===== src/rtl/coin_ctrl_pkg.sv =====
// coin_ctrl_pkg: shared state encoding and coin weights for the credit controller
package coin_ctrl_pkg;
  typedef enum logic [1:0] {IDLE, DISPENSE, CHG_PAY, CHG_GAP} state_t;
  localparam int COIN_HALF_W = 1;
  localparam int COIN_ONE_W  = 2;
  localparam int COIN_FIVE_W = 10;
endpackage


===== src/rtl/coin_ctrl_change_pay.sv =====
// coin_ctrl_change_pay: picks the next change coin and its decrement from the remaining credit
module coin_ctrl_change_pay #(
  parameter int SUM_W = 6
) (
  input  logic [SUM_W-1:0] credit_i,
  output logic             one_o,
  output logic             half_o,
  output logic [SUM_W-1:0] dec_o
);
  always_comb begin
    one_o  = credit_i >= SUM_W'(2);
    half_o = !one_o && credit_i != '0;
    dec_o  = one_o ? SUM_W'(2) : SUM_W'(half_o);
  end
endmodule


===== src/rtl/coin_ctrl.sv =====
// coin_ctrl: vending credit controller; accepts coins, dispenses on buy, pays change on cancel
module coin_ctrl
  import coin_ctrl_pkg::*;
#(
  parameter int SUM_W    = 6,
  parameter int MAX_SUM  = 63,
  parameter int DISP_CYC = 4
) (
  input  logic             clk,
  input  logic             rst,
  input  logic             coin_half,
  input  logic             coin_one,
  input  logic             coin_five,
  input  logic [SUM_W-1:0] price,
  input  logic             buy,
  input  logic             cancel,
  output logic [SUM_W-1:0] coin_sum,
  output logic             coin_reject,
  output logic             no_credit,
  output logic             dispense,
  output logic             change_one,
  output logic             change_half,
  output logic             busy
);
  localparam int CNT_W = DISP_CYC > 1 ? $clog2(DISP_CYC) : 1;
  state_t           state_q;
  logic [SUM_W-1:0] sum_q;
  logic [CNT_W-1:0] cnt_q;
  logic             reject_q, no_credit_q, disp_q, ch_one_q, ch_half_q;
  logic [SUM_W:0]   inc, sum_inc;
  logic             any_coin, over;
  logic             pay_one, pay_half;
  logic [SUM_W-1:0] pay_dec;
  coin_ctrl_change_pay #(.SUM_W(SUM_W)) u_change_pay (
    .credit_i (sum_q),
    .one_o    (pay_one),
    .half_o   (pay_half),
    .dec_o    (pay_dec)
  );
  // sum is formed one bit wider so an overflowing insert is caught instead of wrapping
  always_comb begin
    inc      = (coin_half ? (SUM_W+1)'(COIN_HALF_W) : '0)
             + (coin_one  ? (SUM_W+1)'(COIN_ONE_W)  : '0)
             + (coin_five ? (SUM_W+1)'(COIN_FIVE_W) : '0);
    sum_inc  = {1'b0, sum_q} + inc;
    over     = sum_inc > (SUM_W+1)'(MAX_SUM);
    any_coin = coin_half | coin_one | coin_five;
  end
  always_ff @(posedge clk) begin
    if (rst) begin
      state_q     <= IDLE;
      sum_q       <= '0;
      cnt_q       <= '0;
      reject_q    <= 1'b0;
      no_credit_q <= 1'b0;
      disp_q      <= 1'b0;
      ch_one_q    <= 1'b0;
      ch_half_q   <= 1'b0;
    end else begin
      reject_q    <= any_coin;
      no_credit_q <= 1'b0;
      ch_one_q    <= 1'b0;
      ch_half_q   <= 1'b0;
      case (state_q)
        IDLE: begin
          reject_q <= any_coin & (buy | cancel | over);
          if (cancel) begin
            if (sum_q != '0) state_q <= CHG_PAY;
          end else if (buy) begin
            if (price != '0 && price <= sum_q) begin
              sum_q   <= sum_q - price;
              disp_q  <= 1'b1;
              cnt_q   <= CNT_W'(DISP_CYC - 1);
              state_q <= DISPENSE;
            end else if (price != '0) begin
              no_credit_q <= 1'b1;
            end
          end else if (!over) begin
            sum_q <= sum_inc[SUM_W-1:0];
          end
        end
        DISPENSE: begin
          if (cnt_q == '0) begin
            disp_q  <= 1'b0;
            state_q <= IDLE;
          end else begin
            cnt_q <= cnt_q - 1'b1;
          end
        end
        CHG_PAY: begin
          ch_one_q  <= pay_one;
          ch_half_q <= pay_half;
          sum_q     <= sum_q - pay_dec;
          state_q   <= CHG_GAP;
        end
        CHG_GAP: state_q <= sum_q != '0 ? CHG_PAY : IDLE;
        default: state_q <= IDLE;
      endcase
    end
  end
  assign coin_sum    = sum_q;
  assign coin_reject = reject_q;
  assign no_credit   = no_credit_q;
  assign dispense    = disp_q;
  assign change_one  = ch_one_q;
  assign change_half = ch_half_q;
  assign busy        = state_q != IDLE;
endmodule

===== config.mk =====
export PLATFORM = ihp-sg13g2
export DESIGN_NAME = coin_ctrl
export DESIGN_NICKNAME = d
export VERILOG_FILES = /design/src/rtl/coin_ctrl_pkg.sv /design/src/rtl/coin_ctrl_change_pay.sv /design/src/rtl/coin_ctrl.sv
export SDC_FILE = /design/constraint.sdc
export NUM_CORES = 1
export LEC_CHECK = 0
export ABC_AREA = 1
export BUFFER_PORTS_ARGS = -buffer_cell sg13g2_buf_2
export CORE_MARGIN = 24
export CORE_UTILIZATION = 35
export CTS_CLUSTER_SIZE = 6
export DETAILED_ROUTE_END_ITERATION = 6
export MAX_ROUTING_LAYER = Metal4
export SLEW_MARGIN = 20
export SYNTH_ARGS = -nofsm -noshare
export SYNTH_HDL_FRONTEND = slang
export SYNTH_HIERARCHICAL = 1
export SYNTH_SLANG_ARGS = --single-unit

===== constraint.sdc =====
create_clock -name clk -period 2.2 [get_ports clk]
set_clock_uncertainty 0.15 [all_clocks]
set_input_delay 0.22 -clock clk [delete_from_list [all_inputs] [get_ports clk]]
set_output_delay 0.22 -clock clk [all_outputs]
set_load 0.1 [all_outputs]

## Word level (Yosys, flattened, before mapping)

Index checks and enable logic that the tools add are counted.

- Input port bits: 13
- Register bits: 15
- Output and inout bits: 12
- Word-level logic and storage cells: 82

- Mux-type cells: 28
- Magnitude comparators: 3
- Add/sub/neg operators: 6
- Equal/unequal tests: 13
- Reduce and logical (&&, ||, !) cells: 16
- Bitwise operators: 8

Operators by type and width:

| operator | count |
|---|---|
| 2-bit 2-to-1 mux | 12 |
| 6-bit 2-to-1 mux | 4 |
| 3-bit != test (second input constant) | 5 |
| 6-bit one-hot mux with 2 select lines | 1 |
| 6-bit nonzero test | 2 |
| 6-bit subtractor | 2 |
| 2-bit != test (second input constant) | 5 |
| 5-bit AND reduction | 2 |
| 2-bit one-hot mux with 4 select lines | 1 |
| 4-bit AND reduction | 2 |
| 6-bit by 5-bit adder with 7-bit output | 1 |
| 7-bit by 6-bit > comparator with 1-bit output (second input constant) | 1 |
| 1-bit 2-to-1 mux | 7 |
| 6-bit by 2-bit greater-or-equal comparator with 1-bit output (second input constant) | 1 |
| 6-bit <= comparator | 1 |
| 2-bit nonzero test | 3 |
| 3-bit by 4-bit adder with 5-bit output | 1 |
| 5-bit OR reduction | 1 |
| 2-bit equality test (second input constant) | 2 |
| 2-bit zero test | 2 |
| 4-bit 2-to-1 mux | 1 |
| 1-bit bitwise OR | 4 |
| 2-bit one-hot mux with 2 select lines | 1 |
| 1-bit by 2-bit adder with 3-bit output | 1 |
| 8 further kinds | 11 |

## Depth between registers and ports, before layout

Gate-level depths: netlist (run 1).

- Word-level depth: 9
- Gate-level depth with buffers: 18

## Cells and area by module

Netlist (run 1), hierarchy kept.

Modules (own cells, without submodules):

| module | instances | seq. area each (sq um) | area an instance (sq um) | cells each |
|---|---|---|---|---|
| coin_ctrl | 1 | 734.8 | 2507.4 | 204 |
| coin_ctrl_change_pay | 1 | 0.0 | 134.3 | 16 |

## Least setup slack after synthesis (run 1)

OpenSTA, ideal clock, no wires.

- Kind: register -> register
- Start: register sum_q[1] (netlist: coin_sum[1])
- End: register sum_q[5] (netlist: coin_sum[5])
- Period minus slack after synthesis: 1.909 ns
- Buffers on the path: 1
- Arrival time: 1.639 ns
- Required time: 1.930 ns
- Stages on the path, launching flop included: 16
- Setup time: 0.120 ns
- Slack: 0.291 ns
- Cell sequence: dfrbpq_1 inv_1 nand4_1 buf_1 xnor2_1 nand2_1 o21ai_1 nand2_1 o21ai_1 nand2_1 nand2_1 a21oi_1 xor2_1 nor2_1 nor3_1 nor2b_1

- Elaborated cells between the ends (all ways): 19

RTL lines:

| item | line | RTL |
|---|---|---|
| start: declaration | coin_ctrl.sv:27 | `logic [SUM_W-1:0] sum_q;` |
| start signal: assignment | coin_ctrl.sv:71 | `sum_q <= sum_q - price;` |
| start signal: assignment | coin_ctrl.sv:79 | `sum_q <= sum_inc[SUM_W-1:0];` |
| start signal: assignment | coin_ctrl.sv:93 | `sum_q <= sum_q - pay_dec;` |
| 6-bit by 2-bit greater-or-equal comparator with 1-bit output | coin_ctrl_change_pay.sv:11 | `one_o = credit_i >= SUM_W'(2);` |
| via pay_one | coin_ctrl.sv:32 | `logic pay_one, pay_half;` |
| 2-bit 2-to-1 mux | coin_ctrl_change_pay.sv:13 | `dec_o = one_o ? SUM_W'(2) : SUM_W'(half_o);` |
| via pay_dec[1] | coin_ctrl.sv:33 | `logic [SUM_W-1:0] pay_dec;` |
| 6-bit subtractor | coin_ctrl.sv:93 |  |
| 6-bit one-hot mux with 2 select lines | coin_ctrl.sv:64 | `case (state_q)` |

The timed path passes the listed nets, and every way through them passes these cells. The select of a mux whose other input is x is not followed.
A chain may end at the register's enable or synchronous reset.

## Final worst setup path (run 1)

- Start: register sum_q[2] (netlist: coin_sum[2])
- End: register sum_q[4] (netlist: coin_sum[4])

- Longest elaborated chain between the ends: 6
- Elaborated cells between the ends (all ways): 19

RTL lines:

| item | line | RTL |
|---|---|---|
| 6-bit by 2-bit greater-or-equal comparator with 1-bit output | coin_ctrl_change_pay.sv:11 |  |
| 1-bit zero test | coin_ctrl_change_pay.sv:12 | `half_o = !one_o && credit_i != '0;` |
| 1-bit logical AND | coin_ctrl_change_pay.sv:12 |  |
| 2-bit 2-to-1 mux | coin_ctrl_change_pay.sv:13 |  |
| 6-bit subtractor | coin_ctrl.sv:93 |  |
| 6-bit one-hot mux with 2 select lines | coin_ctrl.sv:64 |  |

Parallel ways exist; a longest one is shown, timed or not. The select of a mux whose other input is x is not followed.

==> run_results.csv, run 1 <==
group,metric,value,unit
placed_design,place_ws,314,ps
worst_setup_path,worstPathArrival,1810,ps
clock_tree,htreeDepth,2,
routing,routed_wl,5.45,mm
global_route,antenna_found_initial,0,
sta,drv_fanout,0,
routing,vias,1436,
yosys,synthCells,220,
clock_tree,cts-resized-gates,0,
routing,ant_nets,0,
worst_setup_path,r2r_start,"coin_sum[2]",
sta,setup_tns,0,ps
floorplan,design.portCount,25,
final_layout,drive_gt1_frac,0.216,
power_and_ir_drop,peakVddDrop,3270,µV
clock_tree,clock-sinks,15,
placed_design,post-dp-hpwl,4.50,mm
sta,hold_viol_final,0,
sta,max_freq,524,MHz
worst_setup_path,crit_path_top_delay_cell,"nand3_1",
worst_setup_path,cp_slowest_stage_delay,250,ps
power_and_ir_drop,p_switching,0.829,mW
power_and_ir_drop,power_density,576,nW/µm²
yosys,yosys.area.top_type_share,0.278,
placed_design,gp_congestion,0.566,
routing,wl_per_cell,20.7,µm
power_and_ir_drop,power_frac_clock,0.086,
clock_tree,cts_setup_buffers,0,
sta,tightestPinTransition,296,ps
power_and_ir_drop,swShare,0.481,
routing,routed_via_density,5.44,
final_layout,regArea,735,µm²
worst_setup_path,cp-start-kind,"flop",
worst_setup_path,path_cells,"buf_1 -> xnor2_1 -> nand2_1 -> nand2_2 -> nand2_2 -> nand2_2 -> nand2_2 -> nand2_2 -> nand2_2 -> nand2_2 -> nand2_2 -> nand3_1 -> nand2_2 -> nor2_1 -> nor3_2",
clock_tree,clk_path_buf_depth,2,
global_route,grt_overflow,0,
sta,finalSetupViolCount,0,
floorplan,core,7220,µm²
yosys,ys_warn_count,4,
floorplan,die_x,135,µm
sta,layout_setup_ws,290,ps
power_and_ir_drop,p_leak,270,nW
power_and_ir_drop,internal-power,0.895,mW
sta,holdWs,13.8,ps
clock_tree,cts_made_buffers,5,
sta,relSlewSlack,0.882,
worst_setup_path,path_max_fanout,8,
final_layout,n_fill_cell,491,
min_path,hp-class,"input pin to flop",
floorplan,initial_core_util,0.366,
global_route,grt_pass1_wl,8.49,mm
floorplan,die_y,135,µm
worst_setup_path,critPathKind,"flop to flop",
worst_setup_path,crit_top_cell,"nand2_2",
yosys,synth_cell_types,29,
final_layout,final_common_cell,"nand2_1",
final_layout,syn2layout_area_growth,13.3,%
power_and_ir_drop,p_comb_frac,0.601,
sta,period_share,0.868,
sta,grt_setup_unrepaired,"no",
global_route,grt_usage,0.0587,
sta,period_needed,1910,ps
routing,drt_iter0_drc,55,
final_layout,nNetsFinal,278,
clock_tree,insertion_delay,180,ps
yosys,yosys-top-cells-area,"dfrbpq_1 (28%), xnor2_1 (8.8%), nand2_1 (8.0%)",
worst_setup_path,critPathBufInv,1,
floorplan,n_tap_cell,0,
routing,drc,0,
run,cap_violations,0,
sta,drv_slew,0,
final_layout,multi_input_area,1610,µm²
routing,drt_pass1_iterations,4,
outcome,status,"finished clean",
yosys,yosysTopAreaCell,"dfrbpq_1",
yosys,ys_seq_elements,15,
min_path,hold_start,"cancel",
clock_tree,cts_tree,"built",
floorplan,fp.dieArea,18200,µm²
global_route,grt_max_degree,9,
yosys,syn_area,2640,µm²
worst_setup_path,startpoint,"coin_sum[2]",
yosys,syn_area_per_cell,12.0,µm²
final_layout,mostFrequentLayoutCells,"nand2_1 (29), inv_1 (24), buf_2 (24)",
clock_tree,cts-root-buf,"buf_4",
worst_setup_path,worstPathRequired,2100,ps
final_layout,diodes,0,
clock_tree,clkTransAtPathRegs,40,ps
power_and_ir_drop,seq_power_share,0.313,
yosys,seq_area_frac_synth,0.278,
worst_setup_path,crit_family,"simple AND/OR/NAND/NOR gates",
worst_setup_path,cp-end-kind,"flop",
global_route,grt_pass1_vias,1393,
floorplan,rows,22,
placed_design,numPortBuffers,24,
clock_tree,cts_hold_buf,0,
==> flip-flops by register name (all words and copies together) (netlist names) <==
name,count
change_half,1
dispense,1
change_one,1
no_credit,1
coin_reject,1
coin_sum,6
state_q,2
cnt_q,2
==> synthesized netlist by cell type (all sizes together) <==
master and n:
and3 2, nand3 16, dfrbpq 15, nand2b 8, nor3 9, a22oi 3
nor2 18, nand4 2, inv 27, buf 9, nor2b 3, nand2 44
xnor2 16, nor4 1, a21oi 22, tiehi 1, o21ai 17, and2 2
xor2 3, tielo 1, dlygate4sd2 1
==> layer usage <==
metal | vias to the layer above | GRT usage | wire length (µm) | part of all wire
Metal1 | 789 | - | - | -
Metal2 | 623 | 0.106 | 2950 | 0.54
Metal3 | 24 | 0.0672 | 2370 | 0.44
Metal4 | 0 | 0 | 132 | 0.024
Metal5 | - | - | 0 | 0
==> area by class of cell <==
class / instances / area share
clock buffer: 5 / 0.0243
clock inverter: 1 / 0.00182
inverter: 27 / 0.0528
multi-input combinational: 166 / 0.540
sequential: 15 / 0.246
tie: 19 / 0.0461
timing repair buffer: 31 / 0.0898
==> per-stage QoR <==
| stage | instance area, µm² | instances | power (mW) | util |
|---|---|---|---|---|
| detailed placement | 2910 | 258 | 1.58 | 0.403 |
| finish | 2990 | 264 | 1.72 | 0.414 |
| global route | 2990 | 264 | 1.86 | 0.414 |
| CTS | 2990 | 264 | 1.73 | 0.414 |
| global placement | 2910 | 258 | 1.57 | 0.403 |
| floorplan | 2770 | 237 | 1.42 | - |
==> power by group through the flow <==
stage	combinational, mW	sequential [mW]	clock [mW]
after global placement	1.03	0.541	0
after floorplan	0.700	0.716	0
after global routing	1.14	0.548	0.171
final	1.04	0.539	0.149
after detailed placement	1.03	0.544	0
after CTS	1.04	0.540	0.155
==> worst paths after layout <==
kind | endpoint | slack (ps) | cells after the start
min reg2reg | dispense | 140 | 2
max reg2reg | coin_sum[4] | 290 | 15
min | no_credit | 10 | 2
max | coin_sum[4] | 290 | 15
==> kinds of logic after synthesis <==
logic type	Yosys count	synth area share
buffers and inverters	37	0.105
DFF	15	0.278
AOI/OAI and AO/OA	42	0.148
other	2	0.00549
xor gates and xnor gates	19	0.104
and+or+nand+nor	105	0.359
(Power assumes the default switching activity.)
==> run 2, diff against run 1 <==
clock period = 1.75 ns   (was 2.2 ns; I/O delays follow)
==> run_results.csv, run 2 (synthesized netlist as in run 1, its figures left out) <==
group,metric,value,unit
placed_design,postPlaceCellArea,2960,µm²
routing,drt_iter0_drc,55,
floorplan,core,7220,µm²
sta,tightestPinTransition,218,ps
routing,routed_wl,5.85,mm
routing,drt_pass1_iterations,4,
worst_setup_path,cp-end-kind,"flop",
floorplan,fp.dieArea,18200,µm²
placed_design,dp_cells,262,
routing,wl_metal2,3.04,mm
placed_design,place_ws,-12.8,ps
sta,period_needed,1680,ps
clock_tree,cts_made_buffers,5,
floorplan,rows,22,
global_route,grt_pass1_wl,8.73,mm
outcome,status,"finished clean",
routing,wl_per_cell,20.7,µm
sta,grt_setup_unrepaired,"yes",
routing,highest_layer,"Metal4",
sta,setup_tns,0,ps
power_and_ir_drop,peakVddDrop,5810,µV
power_and_ir_drop,power_density,731,nW/µm²
power_and_ir_drop,p_leak,265,nW
routing,drc,0,
worst_setup_path,cp_slowest_stage_delay,220,ps
final_layout,stdcell_area,3170,µm²
sta,max_freq,596,MHz
worst_setup_path,path_cells,"inv_4 -> o21ai_1 -> xnor2_1 -> nand2_2 -> nand2_2 -> nand3_1 -> nand2_2 -> nand2_2 -> nor2_2 -> nor2_2 -> buf_1 -> a21oi_1 -> nor3_2",
global_route,grt_max_degree,9,
worst_setup_path,crit_path_top_delay_cell,"dfrbpq_2",
clock_tree,cts-root-buf,"buf_4",
sta,drv_fanout,0,
min_path,hp-class,"input pin to flop",
clock_tree,clkTransAtPathRegs,40,ps
sta,finalSetupViolCount,0,
worst_setup_path,critPathBufInv,2,
clock_tree,insertion_delay,190,ps
placed_design,gp_congestion,0.562,
final_layout,fin_cells,283,
placed_design,numPortBuffers,24,
sta,hold_viol_final,0,
worst_setup_path,path_max_fanout,5,
floorplan,initial_core_util,0.366,
global_route,grt_pass1_vias,1467,
worst_setup_path,crit_top_cell,"nand2_2",
floorplan,n_tap_cell,0,
sta,holdWs,41.5,ps
routing,routed_via_density,5.51,
worst_setup_path,worstPathRequired,1670,ps
clock_tree,cts_tree,"built",
routing,vias,1559,
floorplan,die_y,135,µm
worst_setup_path,worstPathArrival,1600,ps
final_layout,syn2layout_area_growth,20.0,%
routing,ant_nets,0,
final_layout,largest_reg_flops,6,
final_layout,diodes,0,
floorplan,design.portCount,25,
final_layout,nNetsFinal,295,
routing,dr_wl_metal4,438,µm
final_layout,mostFrequentLayoutCells,"nand2_1 (28), buf_2 (25), inv_1 (23), buf_1 (23), a21oi_1 (20)",
clock_tree,htreeDepth,2,
clock_tree,clock-sinks,15,
clock_tree,clk_path_buf_depth,2,
global_route,grt_overflow,0,
sta,period_share,0.959,
sta,relSlewSlack,0.913,
routing,wl_metal3,2.37,mm
global_route,antenna_found_initial,0,
placed_design,post-dp-hpwl,4.65,mm
sta,layout_setup_ws,71.7,ps
worst_setup_path,critPathKind,"flop to flop",
run,cap_violations,0,
final_layout,drive_gt1_frac,0.240,
final_layout,final_common_cell,"nand2_1",
worst_setup_path,cp-start-kind,"flop",
floorplan,die_x,135,µm
worst_setup_path,crit_family,"simple AND/OR/NAND/NOR gates",
global_route,grt_usage,0.0598,
sta,drv_slew,0,
[run 2: cell types whose count changed in the layout (fill, tap and decap cells not counted), sizes merged]
cell / delta
dlygate4sd3: +1
buf: +18
[run 2: report_power, final]
group          internal, mW  switching (mW)  total, mW
Sequential            0.617          0.0608      0.678
Clock                 0.119          0.0878      0.207
Combinational         0.483           0.950       1.43
[run 2: metrics by stage]
| step | total power, mW | util |
|---|---|---|
| 6_report | 2.32 | 0.439 |
| 5_1_grt | 2.49 | 0.439 |
| 2_1_floorplan | 1.78 | - |
| 3_3_place_gp | 2.01 | 0.409 |
| 4_1_cts | 2.23 | 0.424 |
| 3_5_place_dp | 2.02 | 0.409 |
[run 2: what timing repair did]
| action | 4_1_cts | 5_1_grt |
|---|---|---|
| hold buffers | 1 | 0 |
| gates resized for setup | 0 | 5 |
| setup buffers | 0 | 12 |
| endpoints found under the setup margin | 0 | 8 |
| endpoints found under the hold margin | 1 | 0 |
[run 2: worst reg2reg max path: cells and delay by family, from the launching register on]
kind,cells,stage delay (ps)
XOR/XNOR,1,160
AO/OA/AOI/OAI,2,260
buffers and inverters,2,170
AND/OR/NAND/NOR,8,600
flip-flops,1,220
[run 2: final timing paths]
kind                            slack (ps)  cells after the start         from           to
worst min-delay path                    40                      2          rst  coin_sum[2]
worst max-delay path                    70                     13  coin_sum[1]  coin_sum[4]
worst max register to register          70                     13  coin_sum[1]  coin_sum[4]
worst min register to register         140                      2     dispense     dispense
[run 2: metal layers]
layer   track usage  vias up
Metal1            -      824
Metal2        0.111      669
Metal3       0.0662       66
Metal4            0        0
Metal5            -        -
[run 2: layout make-up]
type	count	area [µm²]
Clock inverter	1	5.44
Multi-Input combinational cell	166	1620
Timing Repair Buffer	48	410
Tie cell	19	138
Clock buffer	7	87.1
Fill cell	468	4060
Sequential cell	15	746
Inverter	27	160
